<file path="src/rtl/sar_search_ctrl.sv">
// Successive-approximation search controller: drives trial to a comparator and resolves target MSB-first.
// Latency: done pulses k+1 cycles after start for a k-probe search (k <= WIDTH); start is ignored unless idle.
module sar_search_ctrl #(
  parameter int WIDTH = 32,
  parameter int CNTW  = 8
) (
  input  logic             clk,
  input  logic             rst,
  input  logic             start,
  input  logic             is_equal,
  input  logic             is_great,
  input  logic             is_less,
  output logic [WIDTH-1:0] trial,
  output logic             busy,
  output logic             done,
  output logic [WIDTH-1:0] result,
  output logic             hit,
  output logic             err,
  output logic [CNTW-1:0]  probes
);

  localparam int IDXW = (WIDTH > 1) ? $clog2(WIDTH) : 1;
  localparam logic [IDXW-1:0]  IDX_TOP = IDXW'(WIDTH - 1);
  localparam logic [IDXW-1:0]  IDX_ONE = IDXW'(1);
  localparam logic [WIDTH-1:0] BIT0    = WIDTH'(1);
  localparam logic [WIDTH-1:0] MSB     = BIT0 << (WIDTH - 1);
  localparam logic [CNTW-1:0]  CNT_ONE = CNTW'(1);

  typedef enum logic [1:0] {S_IDLE, S_PROBE, S_FIN} state_t;

  state_t            state_q, state_d;
  logic [WIDTH-1:0]  trial_q, trial_d;
  logic [WIDTH-1:0]  result_q, result_d;
  logic [WIDTH-1:0]  acc_q, acc_d;
  logic [IDXW-1:0]   idx_q, idx_d;
  logic [CNTW-1:0]   probes_q, probes_d;
  logic              busy_q, busy_d;
  logic              done_q, done_d;
  logic              hit_q, hit_d;
  logic              err_q, err_d;
  logic [WIDTH-1:0]  acc_n;
  logic              flags_ok;

  always_comb begin
    state_d  = state_q;
    trial_d  = trial_q;
    result_d = result_q;
    acc_d    = acc_q;
    idx_d    = idx_q;
    probes_d = probes_q;
    busy_d   = busy_q;
    done_d   = 1'b0;
    hit_d    = hit_q;
    err_d    = err_q;
    acc_n    = acc_q;
    flags_ok = $onehot({is_equal, is_great, is_less});

    case (state_q)
      S_IDLE: begin
        if (start) begin
          acc_d    = '0;
          idx_d    = IDX_TOP;
          trial_d  = MSB;
          hit_d    = 1'b0;
          err_d    = 1'b0;
          probes_d = '0;
          busy_d   = 1'b1;
          state_d  = S_PROBE;
        end
      end
      S_PROBE: begin
        probes_d = probes_q + CNT_ONE;
        // Flags are combinational against the registered trial, so they apply to this cycle's probe.
        if (!flags_ok) begin
          err_d    = 1'b1;
          result_d = acc_q;
          busy_d   = 1'b0;
          done_d   = 1'b1;
          state_d  = S_FIN;
        end else if (is_equal) begin
          hit_d    = 1'b1;
          result_d = trial_q;
          busy_d   = 1'b0;
          done_d   = 1'b1;
          state_d  = S_FIN;
        end else begin
          acc_n = is_great ? trial_q : acc_q;
          acc_d = acc_n;
          if (idx_q == '0) begin
            result_d = acc_n;
            busy_d   = 1'b0;
            done_d   = 1'b1;
            state_d  = S_FIN;
          end else begin
            idx_d   = idx_q - IDX_ONE;
            trial_d = acc_n | (BIT0 << (idx_q - IDX_ONE));
          end
        end
      end
      S_FIN: begin
        busy_d  = 1'b0;
        state_d = S_IDLE;
      end
      default: begin
        busy_d  = 1'b0;
        state_d = S_IDLE;
      end
    endcase
  end

  always_ff @(posedge clk) begin
    if (rst) begin
      state_q  <= S_IDLE;
      trial_q  <= '0;
      result_q <= '0;
      acc_q    <= '0;
      idx_q    <= IDX_TOP;
      probes_q <= '0;
      busy_q   <= 1'b0;
      done_q   <= 1'b0;
      hit_q    <= 1'b0;
      err_q    <= 1'b0;
    end else begin
      state_q  <= state_d;
      trial_q  <= trial_d;
      result_q <= result_d;
      acc_q    <= acc_d;
      idx_q    <= idx_d;
      probes_q <= probes_d;
      busy_q   <= busy_d;
      done_q   <= done_d;
      hit_q    <= hit_d;
      err_q    <= err_d;
    end
  end

  assign trial  = trial_q;
  assign result = result_q;
  assign probes = probes_q;
  assign busy   = busy_q;
  assign done   = done_q;
  assign hit    = hit_q;
  assign err    = err_q;

endmodule

</file>
<file path="config.mk">
export PLATFORM = asap7
export DESIGN_NAME = sar_search_ctrl
export DESIGN_NICKNAME = d
export VERILOG_FILES = /design/src/rtl/sar_search_ctrl.sv
export SDC_FILE = /design/constraint.sdc
export NUM_CORES = 1
export LEC_CHECK = 0
export BUFFER_PORTS_ARGS = -buffer_cell BUFx4_ASAP7_75t_R
export CAP_MARGIN = 25
export CORE_AREA = 1 1 15 15.2
export CORNER = BC
export DETAILED_ROUTE_END_ITERATION = 8
export DIE_AREA = 0 0 16 16.2
export GPL_ROUTABILITY_DRIVEN = 0
export PLACE_DENSITY = 0.77
export SLEW_MARGIN = 5
export SYNTH_ARGS = -nofsm -noshare
export SYNTH_HDL_FRONTEND = slang
export SYNTH_SLANG_ARGS = --single-unit
</file>
<file path="constraint.sdc">
# times in ps, capacitances in fF
create_clock -name clk -period 755 [get_ports clk]
set_clock_uncertainty 15 [all_clocks]
set_input_delay 226.5 -clock clk [delete_from_list [all_inputs] [get_ports clk]]
set_output_delay 226.5 -clock clk [all_outputs]
set_load 2 [all_outputs]
</file>
<file path="asap7_excerpts/config.mk">
# Some lines of asap7/config.mk
# A value set with ?= is a default, which the design's own settings replace.
export DONT_USE_CELLS          = *x1p*_ASAP7* *xp*_ASAP7*
export DONT_USE_CELLS          += SDF* ICG*
export IO_PLACER_H             ?= M4
export IO_PLACER_V             ?= M5
export MIN_ROUTING_LAYER       ?= M2
export MIN_CLK_ROUTING_LAYER   ?= M4
export MAX_ROUTING_LAYER       ?= M7
</file>
<file path="asap7_excerpts/tech.lef">
# Some lines of asap7/lef/asap7_tech_1x_201209.lef
LAYER M2
  TYPE ROUTING ;
  DIRECTION HORIZONTAL ;
  WIDTH 0.018 ;
  PITCH 0.045 0.036 ;
END M2
LAYER M3
  TYPE ROUTING ;
  DIRECTION VERTICAL ;
  PITCH 0.036 ;
  WIDTH 0.018 ;
END M3
LAYER M4
  TYPE ROUTING ;
  DIRECTION HORIZONTAL ;
  PITCH 0.048 ;
  WIDTH 0.024 ;
END M4
LAYER M5
  TYPE ROUTING ;
  DIRECTION VERTICAL ;
  PITCH 0.048 ;
  WIDTH 0.024 ;
END M5
LAYER M6
  TYPE ROUTING ;
  DIRECTION HORIZONTAL ;
  PITCH 0.064 ;
  WIDTH 0.032 ;
END M6
LAYER M7
  TYPE ROUTING ;
  DIRECTION VERTICAL ;
  PITCH 0.064 ;
  WIDTH 0.032 ;
  TYPE ROUTING ;
  DIRECTION VERTICAL ;
END M7
# Some lines of asap7/lef/asap7sc7p5t_28_R_1x_220121a.lef
SITE asap7sc7p5t
  CLASS CORE ;
  SIZE 0.054 BY 0.270 ;
END asap7sc7p5t
</file>
<file path="asap7_excerpts/setRC.tcl">
# Some lines of asap7/setRC.tcl
# Resistance in kohm and capacitance in fF, per um of wire. Final timing uses extracted values instead.
set_layer_rc -layer M2 -resistance 4.62311E-02 -capacitance 1.84542E-01
set_layer_rc -layer M3 -resistance 3.63251E-02 -capacitance 1.53955E-01
set_layer_rc -layer M4 -resistance 2.03083E-02 -capacitance 1.89434E-01
set_layer_rc -layer M5 -resistance 1.93005E-02 -capacitance 1.71593E-01
set_layer_rc -layer M6 -resistance 1.18619E-02 -capacitance 1.76146E-01
set_layer_rc -layer M7 -resistance 1.25311E-02 -capacitance 1.47030E-01
set_wire_rc -signal -resistance 3.23151E-02 -capacitance 1.73323E-01
set_wire_rc -clock -resistance 5.13971E-02 -capacitance 1.44549E-01
</file>
<file path="asap7_excerpts/cells.lib">
/* An excerpt, not the whole library; the values are those that the flow read. It holds, for a
   selection of cell families, the type with the most total area after synthesis (run 1). It also
   covers part of the worst setup path after layout (run 1). Delay tables are given for some arcs of
   that path, cut to the rows and columns near its slews and loads. Of an arc's conditions, only
   those that set its delay on the path are kept. All files have the units and conditions of the
   first. Everything else is left out. */
/* asap7/lib/NLDM/asap7sc7p5t_AO_RVT_FF_nldm_211120.lib.gz */
library (asap7sc7p5t_AO_RVT_FF_nldm_211120) {
  delay_model : table_lookup;
  capacitive_load_unit (1,ff);
  leakage_power_unit : "1pW";
  time_unit : "1ps";
  voltage_unit : "1V";
  input_threshold_pct_fall : 50;
  input_threshold_pct_rise : 50;
  nom_temperature : 0;
  nom_voltage : 0.77;
  output_threshold_pct_fall : 50;
  output_threshold_pct_rise : 50;
  slew_lower_threshold_pct_fall : 10;
  slew_lower_threshold_pct_rise : 10;
  slew_upper_threshold_pct_fall : 90;
  slew_upper_threshold_pct_rise : 90;
  operating_conditions (PVT_0P77V_0C) {
    process : 1;
    temperature : 0;
    voltage : 0.77;
  }
  cell (AOI211x1_ASAP7_75t_R) {
    area : 0.17496;
    leakage_power () {
      value : 49.4074;
    }
    pin (Y) {
      direction : output;
      function : "(!A1 * !B * !C) + (!A2 * !B * !C)";
    }
    pin (A1) {
      direction : input;
      capacitance : 0.91577;
      rise_capacitance : 0.9071;
      fall_capacitance : 0.91577;
    }
    pin (A2) {
      direction : input;
      capacitance : 0.997;
      rise_capacitance : 0.981187;
      fall_capacitance : 0.997;
    }
    pin (B) {
      direction : input;
      capacitance : 0.975073;
      rise_capacitance : 0.958762;
      fall_capacitance : 0.975073;
    }
    pin (C) {
      direction : input;
      capacitance : 1.05968;
      rise_capacitance : 1.05968;
      fall_capacitance : 1.05803;
    }
  }
}
/* asap7/lib/NLDM/asap7sc7p5t_INVBUF_RVT_FF_nldm_220122.lib.gz */
library (asap7sc7p5t_INVBUF_RVT_FF_nldm_211120) {
  lu_table_template (delay_template_7x7_x1) {
    variable_1 : input_net_transition;
    variable_2 : total_output_net_capacitance;
  }
  cell (BUFx4_ASAP7_75t_R) {
    area : 0.10206;
    pin (Y) {
      direction : output;
      function : "A";
      timing () {
        related_pin : "A";
        timing_sense : positive_unate;
        timing_type : combinational;
        cell_rise (delay_template_7x7_x1) {
          index_1 ("5, 10");
          index_2 ("23.04, 46.08, 92.16");
          values ( \
            "33.219, 48.7811, 79.6383", \
            "34.855, 50.4022, 81.2992" \
          );
        }
      }
    }
    pin (A) {
      direction : input;
      capacitance : 0.581966;
      rise_capacitance : 0.581966;
      fall_capacitance : 0.581489;
    }
  }
  cell (INVx1_ASAP7_75t_R) {
    area : 0.04374;
    pin (Y) {
      direction : output;
      function : "!A";
      timing () {
        related_pin : "A";
        timing_sense : negative_unate;
        timing_type : combinational;
        cell_fall (delay_template_7x7_x1) {
          index_1 ("160, 320");
          index_2 ("11.52, 23.04");
          values ( \
            "69.4384, 104.651", \
            "90.5531, 137.12" \
          );
        }
      }
    }
    pin (A) {
      direction : input;
      capacitance : 0.683716;
      rise_capacitance : 0.683678;
      fall_capacitance : 0.683716;
    }
  }
}
/* asap7/lib/NLDM/asap7sc7p5t_OA_RVT_FF_nldm_211120.lib.gz */
library (asap7sc7p5t_OA_RVT_FF_nldm_211120) {
  lu_table_template (delay_template_7x7_x1) {
    variable_1 : input_net_transition;
    variable_2 : total_output_net_capacitance;
  }
  cell (OA211x2_ASAP7_75t_R) {
    area : 0.11664;
    leakage_power () {
      value : 109.87;
    }
    pin (Y) {
      direction : output;
      function : "(A1 * B * C) + (A2 * B * C)";
    }
    pin (A1) {
      direction : input;
      capacitance : 0.541166;
      rise_capacitance : 0.536639;
      fall_capacitance : 0.541166;
    }
    pin (A2) {
      direction : input;
      capacitance : 0.570419;
      rise_capacitance : 0.570067;
      fall_capacitance : 0.570419;
    }
    pin (B) {
      direction : input;
      capacitance : 0.437017;
      rise_capacitance : 0.437017;
      fall_capacitance : 0.430291;
    }
    pin (C) {
      direction : input;
      capacitance : 0.447261;
      rise_capacitance : 0.447261;
      fall_capacitance : 0.439142;
    }
  }
  cell (OAI22x1_ASAP7_75t_R) {
    area : 0.1458;
    pin (Y) {
      direction : output;
      function : "(!A1 * !A2) + (!B1 * !B2)";
      timing () {
        related_pin : "A2";
        timing_sense : negative_unate;
        timing_type : combinational;
        when : "(!A1 * B1 * !B2)";
        cell_rise (delay_template_7x7_x1) {
          index_1 ("80, 160");
          index_2 ("0.72, 1.44, 2.88");
          values ( \
            "18.7911, 22.9793, 29.9468", \
            "25.7618, 30.9559, 39.7379" \
          );
        }
      }
    }
    pin (A1) {
      direction : input;
      capacitance : 1.19764;
      rise_capacitance : 1.18129;
      fall_capacitance : 1.19764;
    }
    pin (A2) {
      direction : input;
      capacitance : 1.33519;
      rise_capacitance : 1.33519;
      fall_capacitance : 1.33423;
    }
    pin (B1) {
      direction : input;
      capacitance : 1.10439;
      rise_capacitance : 1.10301;
      fall_capacitance : 1.10439;
    }
    pin (B2) {
      direction : input;
      capacitance : 1.24926;
      rise_capacitance : 1.24926;
      fall_capacitance : 1.23281;
    }
  }
}
/* asap7/lib/NLDM/asap7sc7p5t_SIMPLE_RVT_FF_nldm_211120.lib.gz */
library (asap7sc7p5t_SIMPLE_RVT_FF_nldm_250407) {
  lu_table_template (delay_template_7x7) {
    variable_1 : input_net_transition;
    variable_2 : total_output_net_capacitance;
  }
  cell (OR2x2_ASAP7_75t_R) {
    area : 0.08748;
    pin (Y) {
      direction : output;
      function : "(A) + (B)";
      timing () {
        related_pin : "B";
        timing_sense : positive_unate;
        timing_type : combinational;
        cell_fall (delay_template_7x7) {
          index_1 ("40, 80, 160");
          index_2 ("11.52, 23.04, 46.08");
          values ( \
            "39.4018, 53.0628, 79.912", \
            "46.0449, 59.873, 86.7579", \
            "55.4839, 69.2089, 96.2105" \
          );
        }
      }
    }
    pin (A) {
      direction : input;
      capacitance : 0.574119;
      rise_capacitance : 0.561511;
      fall_capacitance : 0.574119;
    }
    pin (B) {
      direction : input;
      capacitance : 0.572042;
      rise_capacitance : 0.572042;
      fall_capacitance : 0.571471;
    }
  }
  cell (OR3x1_ASAP7_75t_R) {
    area : 0.08748;
    pin (Y) {
      direction : output;
      function : "(A) + (B) + (C)";
      timing () {
        related_pin : "A";
        timing_sense : positive_unate;
        timing_type : combinational;
        cell_fall (delay_template_7x7) {
          index_1 ("80, 160, 320");
          index_2 ("11.52, 23.04, 46.08");
          values ( \
            "61.7935, 88.764, 142.04", \
            "72.2511, 99.2284, 152.798", \
            "89.3861, 116.242, 169.615" \
          );
        }
      }
    }
    pin (A) {
      direction : input;
      capacitance : 0.653695;
      rise_capacitance : 0.653695;
      fall_capacitance : 0.652467;
    }
    pin (B) {
      direction : input;
      capacitance : 0.613187;
      rise_capacitance : 0.60146;
      fall_capacitance : 0.613187;
    }
    pin (C) {
      direction : input;
      capacitance : 0.646268;
      rise_capacitance : 0.633163;
      fall_capacitance : 0.646268;
    }
  }
}
/* asap7/lib/NLDM/asap7sc7p5t_SEQ_RVT_FF_nldm_220123.lib */
library (asap7sc7p5t_SEQ_RVT_FF_nldm_220123) {
  cell (DFFHQNx1_ASAP7_75t_R) {
    area : 0.2916;
    leakage_power () {
      value : 150.698;
    }
    pin (QN) {
      direction : output;
      function : "IQN";
    }
    pin (CLK) {
      direction : input;
      capacitance : 0.52201;
      rise_capacitance : 0.517449;
      fall_capacitance : 0.52201;
    }
    pin (D) {
      direction : input;
      capacitance : 0.62135;
      rise_capacitance : 0.62135;
      fall_capacitance : 0.619256;
    }
    ff (IQN,IQNN) {
      clocked_on : "CLK";
      next_state : "!D";
    }
  }
}
</file>
Cells and area after synthesis (run 1), for the excerpt's cell types
- instances and area (cell type ; count ; total area (um^2)):
    DFFHQNx1 ; 114 ; 33.242
    OA211x2 ; 50 ; 5.832
    AOI211x1 ; 32 ; 5.599
    OAI22x1 ; 31 ; 4.520
    OR3x1 ; 46 ; 4.024
    INVx1 ; 86 ; 3.762
    OR2x2 ; 7 ; 0.612
    types not in the excerpt (24) ; 294 ; 28.358
    all cells ; 660 ; 85.949

Worst setup path after layout (run 1), arc by arc
With extracted wires. A load is pins plus wire; the timer also models wire resistance, so a delay can differ from the table's value at that load.
- kind: in2reg
- input arrival: 226.5 ps
- arcs (cell type ; timing arc ; edges ; input wire delay (ps) ; slew at the input (ps) ; fanout ; load (fF) ; arc delay (ps)):
    BUFx4 ; A->Y ; rise->rise ; 0.1 ; 0.2 ; 59 ; 57.98 ; 30.0
    INVx1 ; A->Y ; rise->fall ; 49.5 ; 175.6 ; 13 ; 12.36 ; 73.3
    OR3x1 ; A->Y ; fall->fall ; 1.6 ; 100.3 ; 8 ; 12.01 ; 64.8
    OR2x2 ; B->Y ; fall->fall ; 2.0 ; 67.8 ; 24 ; 38.27 ; 65.0
    OAI22x1 ; A2->Y ; fall->rise ; 17.3 ; 123.1 ; 1 ; 0.82 ; 23.2
- arrival time: 553.4 ps
- required time: 783.3 ps
- setup slack: 229.9 ps

==> impl_metrics.py, run 1 <==
metrics = {
    "global_route": {
        "globalRouteOverflowTotal": 0,
        "grt_pass1_vias": 5941,
        "layer_with_the_highest_usage_after_global_routing": "M2",
        "gr-usage-m3": 0.182,
        "global_route.usage.m2": 0.197,
        "grt.m4_usage": 0.0300,
        "first_pass_grt_wire_length_um": 2990,
        "grt_start_max_net_pins": 60,
        "grtUsageTotal": 0.0893,
    },
    "final_layout": {
        "n_fill_cell": 946,
        "post-route-util": 0.499,
        "stdcell_area_um2": 97.7,
        "num_antenna_cells": 0,
        "final_net_count": 707,
        "layout-drive-gt1-share": 0.338,
        "finalNonFillerCells": 816,
        "layout-area-overhead-vs-synth_pct": 13.7,
    },
    "power_and_ir_drop": {
        "tot_pwr_mw": 0.699,
        "net-switching-power_mw": 0.187,
        "power_frac_comb": 0.211,
        "netSwitchingFraction": 0.268,
        "vdd.ir_drop.worst_uv": 2260,
        "seq_power_share": 0.390,
        "p_leak_nw": 59.5,
        "power.density_mw_per_mm2": 7150,
        "power_frac_clock": 0.399,
        "internal_power_mw": 0.512,
    },
    "clock_network": {
        "cts_made_buffers": 17,
        "cts_root_buffer": "BUFx4",
        "cts_hold_buffers": 0,
        "cts_max_path_buffers": 2,
        "cts.repair_timing.setup_buffer_count": 0,
        "htree_num_levels": 4,
        "worst_skew_pair.late_latency_ps": 61,
        "clkSlewWorstSetupHoldPaths_ps": 10,
        "clock_tree_from_tritoncts": "built",
        "cts.sinks": 114,
        "postCtsResizedCells": 0,
    },
    "floorplanning": {
        "core_area_um2": 196,
        "die-area_um2": 259,
        "die_width_um": 16,
        "rows": 52,
        "start_util": 0.439,
        "die-height_um": 16.2,
        "pin_count": 82,
    },
    "synth": {
        "syn_area_um2": 85.9,
        "synth_top_area_share": 0.387,
        "yosys.cell_types.count": 31,
        "yosysWarnings": 1,
        "synth_simple_gate_area_share": 0.154,
        "synth_area_leaders": "DFFHQNx1 39%, OA211x2 6.8%, AOI211x1 6.5%",
        "yosysSeqAreaShare": 0.387,
        "synth_compound_area_frac": 0.342,
        "syn-num-nets": 666,
        "post_synth.cell_area_avg_um2": 0.130,
        "syn-instance-count": 660,
        "synth_flop_cell": "DFFHQNx1",
        "asyncSetResetFlopFracSynth": 0,
        "synth_fa_ha_area_frac": 0,
        "synth_comb_area_leader": "compound AO/OA/AOI/OAI gates",
        "synth_xor_area_frac": 0.00763,
        "ys_top_cells_by_count": "114 x DFFHQNx1, 86 x INVx1, 50 x BUFx2, 50 x OA211x2, 46 x OR3x1",
        "post-synth-top-count-cell": "DFFHQNx1",
        "yosys_register_bits": 114,
        "largest_area_contributor_in_the_synthesized_netlist": "DFFHQNx1",
    },
    "route": {
        "via_per_inst": 7.84,
        "wl_um": 1910,
        "antenna_violating_nets_post_route": 0,
        "first_pass_iters": 4,
        "vias": 6400,
        "drcViolationCount": 0,
        "drt-initial-drc-count": 176,
        "routedWlPerCell_um": 2.34,
    },
    "timing": {
        "holdWs_ps": 20.1,
        "hold_viol": 0,
        "slew_headroom": 0.441,
        "postLayoutSetupSlackWorst_ps": 230,
        "fmax_mhz": 1900,
        "fin_crit_sh": 0.696,
        "unrepaired_setup_endpoints_after_global_routing": "false",
        "setup_viol": 0,
        "tightestPinTransition_ps": 179,
        "slew_viol_final": 0,
        "totalNegativeSetupSlack_ps": 0,
        "min_period_ps": 525,
    },
    "worst_hold_path": {
        "holdCritPathClass": "flip-flop to flip-flop",
        "number_of_cells_on_the_worst_hold_path": 1,
        "beginning_of_the_worst_hold_path": "trial[5]",
        "worstHoldEndpoint": "acc_q[5]",
    },
    "worst_setup_path": {
        "reg2reg_setup_slack_ps": 418,
        "worst-r2r-cell-count": 5,
        "reg2reg_to": "acc_q[25]",
        "timing_worst_setup_path_type": "input port to flip-flop",
        "cp.arrival_ps": 553,
        "timing.rr.start": "busy",
        "critical_path_required_ps": 783,
        "critPathCaptureType": "flip-flop",
        "critical_path.startpoint_type": "input port",
        "crit_path_max_fanout": 59,
    },
    "placed_design": {
        "dp_cells": 785,
        "port_buffers": 81,
        "hpwlAfterDp_um": 1250,
        "pre_cts_slack_ps": 218,
        "detailed_place.area_um2": 92.2,
    },
    "run_status": {
        "outcome": "finished, final reports clean",
    },
    "job": {
        "max_cap_viols": 0,
    },
}
[power by group through the flow]
stage | Clock, mW | Sequential (mW) | Combinational [mW]
finish | 0.279 | 0.273 | 0.147
global route | 0.288 | 0.274 | 0.154
CTS | 0.280 | 0.273 | 0.148
detailed placement | 0 | 0.279 | 0.147
global placement | 0 | 0.279 | 0.144
floorplan | 0 | 0.277 | 0.117
[kinds of logic after synthesis]
| group | Yosys count |
|---|---|
| xor+xnor | 4 |
| compound gates | 244 |
| flops | 114 |
| simple gates | 148 |
| buf+inv | 150 |
[sequential cells by signal, indices dropped and copies added (netlist names), 5 cells and up]
name,flops
probes,8
trial,32
acc_q,32
idx_q,5
result,32
[placed cells by master (no fill, tap or decap), types with 2 or more instances in the layout]
cell type,count
DFFHQNx1,114
INVx1,86
BUFx4,82
OA211x2,50
OR3x1,46
AO21x1,45
OA21x2,42
AOI211x1,32
OAI22x1,31
NOR2x1,29
AO32x1,24
NAND2x1,23
AND2x2,19
BUFx10,18
AND4x1,9
AOI21x1,9
AND3x1,8
OR2x2,7
OAI21x1,6
BUFx4f,6
OR4x1,5
XNOR2x2,3
BUFx2,3
AO22x1,2
BUFx12,2
[metal layers]
metal	part of all wire	routed length (um)
M2	0.37	710
M5	0.028	53
M3	0.49	936
M4	0.11	211
M7	0	0
M6	0	0
[critical path: stages]
cell,delay [ps]
BUFx4,30
INVx1,73
OR3x1,65
OR2x2,65
OAI22x1,23
[layout make-up]
class,instances,area [um2],share of cell area
Inverter,86,3.76,0.0385
Tap cell,104,3.03,0.0310
Clock inverter,1,0.0729,0.000746
Multi-Input combinational cell,396,43.2,0.442
Clock buffer,29,5.19,0.0531
Timing Repair Buffer,86,9.17,0.0939
Sequential cell,114,33.2,0.340
[worst max path at each step]
stage	startpoint	endpoint	slack [ps]	depth (start not counted)
finish	is_great	acc_q[25]	230	5
detailed placement	is_great	result[31]	218	6
global placement	is_great	trial[2]	216	6
CTS	is_great	result[31]	275	6
global route	is_great	acc_q[30]	244	5
floorplan	is_less	acc_q[2]	344	9
No activity file was read; power rests on OpenSTA's default activity.
==> inputs of run 2 (changes only) <==
Clock period 755 ps to 500 ps, I/O delays scaled along.
==> impl_metrics.py, run 2 (synthesis gave the netlist of run 1 again) <==
metrics = {
    "worst_setup_path": {
        "critPathCaptureType": "flip-flop",
        "reg2reg_setup_slack_ps": 160,
        "timing_worst_setup_path_type": "input port to flip-flop",
        "cp.arrival_ps": 418,
        "critical_path_required_ps": 531,
        "worst_path_max_delay_cell": "NOR2x1",
        "critical_path.startpoint_type": "input port",
        "cp_cell_sequence": "BUFx4 -> XNOR2x2 -> NOR2x1 -> OR2x2 -> OA211x2 -> AOI211x1",
        "worst_path_largest_cell_delay_ps": 86,
        "crit_path_max_fanout": 30,
    },
    "final_layout": {
        "stdcell_area_um2": 98.3,
        "layout-area-overhead-vs-synth_pct": 14.3,
        "layout.cells.most_common": "DFFHQNx1",
        "num_antenna_cells": 0,
        "finalNonFillerCells": 822,
        "layout-drive-gt1-share": 0.344,
        "mostFrequentLayoutCells": "114 x DFFHQNx1, 86 x INVx1, 82 x BUFx4, 50 x OA211x2, 46 x OR3x1",
        "final_net_count": 711,
    },
    "route": {
        "via_per_inst": 7.98,
        "vias": 6562,
        "detail_route.wirelength.m2_um": 729,
        "first_pass_iters": 4,
        "m3_wl_um": 976,
        "m4_wirelength_um": 221,
        "antenna_violating_nets_post_route": 0,
        "drcViolationCount": 0,
        "routedWlPerCell_um": 2.42,
        "wl_um": 1990,
        "drt-initial-drc-count": 211,
    },
    "floorplanning": {
        "die_width_um": 16,
        "die-height_um": 16.2,
        "die-area_um2": 259,
        "core_area_um2": 196,
        "start_util": 0.439,
        "rows": 52,
        "pin_count": 82,
    },
    "timing": {
        "setup_viol": 0,
        "slew_viol_final": 0,
        "fmax_mhz": 2580,
        "fin_crit_sh": 0.775,
        "totalNegativeSetupSlack_ps": 0,
        "hold_viol": 0,
        "min_period_ps": 388,
        "unrepaired_setup_endpoints_after_global_routing": "false",
        "slew_headroom": 0.506,
        "tightestPinTransition_ps": 158,
    },
    "placed_design": {
        "detailed_place.area_um2": 92.4,
        "hpwlAfterDp_um": 1270,
        "port_buffers": 81,
        "dp_cells": 790,
    },
    "clock_network": {
        "cts_max_path_buffers": 2,
        "cts.sinks": 114,
        "cts_hold_buffers": 0,
        "cts_made_buffers": 17,
        "postCtsResizedCells": 0,
        "cts_root_buffer": "BUFx4",
        "cts.repair_timing.setup_buffer_count": 0,
        "clock_tree_from_tritoncts": "built",
        "clkSlewWorstSetupHoldPaths_ps": 11,
        "worst_skew_pair.late_latency_ps": 64,
        "htree_num_levels": 4,
    },
    "global_route": {
        "grtUsageTotal": 0.0929,
        "globalRouteOverflowTotal": 0,
        "grt_start_max_net_pins": 50,
        "grt.m4_usage": 0.0232,
        "global_route.usage.m2": 0.212,
        "layer_with_the_highest_usage_after_global_routing": "M2",
        "first_pass_grt_wire_length_um": 3110,
        "grt_pass1_vias": 6060,
        "gr-usage-m3": 0.188,
    },
    "worst_hold_path": {
        "holdCritPathClass": "flip-flop to flip-flop",
    },
    "power_and_ir_drop": {
        "power.density_mw_per_mm2": 11200,
        "vdd.ir_drop.worst_uv": 2750,
        "p_leak_nw": 60.0,
    },
    "job": {
        "max_cap_viols": 0,
    },
    "run_status": {
        "outcome": "finished, final reports clean",
    },
}
run 2: through the flow:
step                power (mW)  utilization  hold slack [ps]  setup WS (ps)
floorplan                0.595            -             19.4            165
global placement         0.639        0.472             20.1           69.5
detailed placement       0.642        0.472             20.6           65.8
CTS                       1.10        0.502             19.6            122
global route              1.12        0.502             19.1            108
finish                    1.10        0.502             17.4            112
run 2: area by class of cell:
cell class	instances	area, um2
sequential	114	33.2
tap	104	3.03
timing repair buffer	90	9.11
clock inverter	4	0.292
clock buffer	28	5.60
fill	940	97.3
inverter	86	3.76
multi-input combinational	396	43.2
run 2: worst paths after layout:
check                 start          to  cells past startpoint
setup reg to reg       busy    acc_q[8]                      5
hold reg to reg   trial[14]   acc_q[14]                      1
hold / removal    trial[14]   acc_q[14]                      1
setup / recovery   is_great  result[10]                      6
run 2: where the power goes:
| group | leakage, nW | internal [mW] | total (mW) | switching, mW |
|---|---|---|---|---|
| sequential | 18.5 | 0.387 | 0.412 | 0.0248 |
| combinational | 36.1 | 0.104 | 0.222 | 0.118 |
| clock | 5.48 | 0.313 | 0.465 | 0.153 |
run 2: worst max-delay path: cells and delay by family:
kind | cells | cell delay (ps)
simple gates | 2 | 122
xor+xnor | 1 | 59
compound gates | 2 | 37
buf+inv | 1 | 27
run 2: routing by layer:
layer | share of wire | vias up
M4 | 0.11 | 74
M7 | 0 | -
M3 | 0.49 | 526
M6 | 0 | 0
M2 | 0.37 | 3535
M1 | - | 2427
M5 | 0.030 | 0
==> inputs of run 3 (changes only) <==
Settings changed: ABC_AREA set to 1, CORE_AREA 1 1 15 15.2 to 1 1 16.7 16.9, DIE_AREA 0 0 16 16.2 to 0 0 17.7 17.9.
Clock period 500 ps to 390 ps, I/O delays scaled along.
==> impl_metrics.py, run 3 <==
metrics = {
    "route": {
        "first_pass_iters": 4,
        "wl_um": 2310,
        "drt-initial-drc-count": 117,
        "routedWlPerCell_um": 2.06,
        "drcViolationCount": 0,
        "vias": 7844,
        "antenna_violating_nets_post_route": 0,
        "via_per_inst": 7.00,
    },
    "floorplanning": {
        "die-area_um2": 317,
        "pin_count": 82,
        "die-height_um": 17.9,
        "start_util": 0.444,
        "core_area_um2": 245,
        "rows": 58,
        "die_width_um": 17.7,
    },
    "synth": {
        "ys_top_cells_by_count": "180 x NOR2x1, 149 x NAND2x1, 114 x DFFHQNx1",
        "post_synth.cell_area_avg_um2": 0.117,
        "syn-num-nets": 935,
        "syn_area_um2": 109,
        "yosys.cell_types.count": 28,
        "synth_flop_cell": "DFFHQNx1",
        "synth_area_leaders": "DFFHQNx1 30%, NOR2x1 14%, NAND2x1 12%",
        "yosys_register_bits": 114,
        "asyncSetResetFlopFracSynth": 0,
        "yosysSeqAreaShare": 0.305,
        "post-synth-top-count-cell": "NOR2x1",
        "synth_top_area_share": 0.305,
        "largest_area_contributor_in_the_synthesized_netlist": "DFFHQNx1",
        "syn-instance-count": 929,
        "yosysWarnings": 1,
    },
    "clock_network": {
        "cts.sinks": 114,
        "cts_max_path_buffers": 2,
        "postCtsResizedCells": 0,
        "cts_hold_buffers": 0,
        "cts_made_buffers": 17,
        "htree_num_levels": 4,
        "clkSlewWorstSetupHoldPaths_ps": 12,
        "clock_tree_from_tritoncts": "built",
        "cts_root_buffer": "BUFx4",
        "worst_skew_pair.late_latency_ps": 65,
        "cts.repair_timing.setup_buffer_count": 0,
    },
    "timing": {
        "tightestPinTransition_ps": 226,
        "hold_viol": 0,
        "setup_viol": 0,
        "postLayoutSetupSlackWorst_ps": 93.9,
        "unrepaired_setup_endpoints_after_global_routing": "false",
        "min_period_ps": 296,
        "fin_crit_sh": 0.759,
        "holdWs_ps": 27.4,
        "fmax_mhz": 3380,
        "slew_viol_final": 0,
        "totalNegativeSetupSlack_ps": 0,
        "slew_headroom": 0.292,
    },
    "power_and_ir_drop": {
        "tot_pwr_mw": 1.48,
        "vdd.ir_drop.worst_uv": 3410,
        "p_leak_nw": 76.0,
        "power.density_mw_per_mm2": 12000,
    },
    "global_route": {
        "globalRouteOverflowTotal": 0,
        "grtUsageTotal": 0.0907,
        "first_pass_grt_wire_length_um": 3700,
        "grt_pass1_vias": 7320,
        "grt_start_max_net_pins": 63,
    },
    "job": {
        "max_cap_viols": 0,
    },
    "worst_setup_path": {
        "critical_path.startpoint_type": "input port",
        "crit_path_max_fanout": 62,
        "path_common_cell": "AOI21x1",
        "cp.arrival_ps": 327,
        "critical_path_required_ps": 421,
        "cp_cell_sequence": "BUFx4 -> BUFx6f -> OR2x2 -> NAND2x1 -> AOI21x1 -> NOR2x1 -> OAI21x1 -> AOI21x1",
        "critPathCaptureType": "flip-flop",
        "timing_worst_setup_path_type": "input port to flip-flop",
        "worst_path_largest_cell_delay_ps": 44,
        "worst_path_max_delay_cell": "OR2x2",
    },
    "placed_design": {
        "pre_cts_slack_ps": 66.6,
        "hpwlAfterDp_um": 1600,
        "port_buffers": 81,
    },
    "final_layout": {
        "post-route-util": 0.504,
        "final_net_count": 998,
        "num_antenna_cells": 0,
        "layout-drive-gt1-share": 0.196,
        "layout.cells.most_common": "NOR2x1",
        "mostFrequentLayoutCells": "180 x NOR2x1, 149 x NAND2x1, 114 x DFFHQNx1, 108 x OAI21x1, 90 x INVx1",
        "layout-area-overhead-vs-synth_pct": 13.4,
    },
    "worst_hold_path": {
        "holdCritPathClass": "flip-flop to flip-flop",
    },
    "run_status": {
        "outcome": "finished, final reports clean",
    },
}
[run 3: final cells by class]
| cell class | count | area (um2) |
|---|---|---|
| inverter | 96 | 4.32 |
| tap | 116 | 3.38 |
| sequential | 114 | 33.2 |
| clock buffer | 26 | 5.07 |
| clock inverter | 6 | 0.437 |
| fill | 1257 | 122 |
| multi-input combinational | 653 | 66.1 |
| timing repair buffer | 110 | 11.0 |
[run 3: final timing paths]
kind	depth (start not counted)	end	slack, ps	start
worst max register to register	6	result[20]	122	idx_q[0]
worst max-delay path	8	result[29]	94	is_great
worst min register to register	2	probes[6]	27	probes[6]
worst min-delay path	2	probes[6]	27	probes[6]
[run 3: cells by family after synthesis]
family,Yosys count,share of synthesized area
and+or+nand+nor,422,0.348
buffers and inverters,162,0.0884
DFF,114,0.305
AOI/OAI and AO/OA,231,0.258
[run 3: through the flow]
stage | area [um2] | std cells
global placement | 118 | 1089
detailed placement | 118 | 1089
global route | 124 | 1121
CTS | 124 | 1121
floorplan | 109 | 929
finish | 124 | 1121
[run 3: routing by layer]
layer  wire length [um]  global-route usage
M7                    0                   0
M4                  231              0.0285
M5                   46              0.0190
M3                 1160               0.189
M2                  867               0.204
M6                    0                   0
[run 3: report_power, final]
part | internal, mW | switching, mW
sequential | 0.497 | 0.0331
combinational | 0.141 | 0.245
clock | 0.368 | 0.200
total | 1.01 | 0.478
[run 3: critical path, delay by kind of cell]
family                 cells  cell delay [ps]
buffers and inverters      2               41
AO/OA/AOI/OAI              3               29
AND/OR/NAND/NOR            3               70
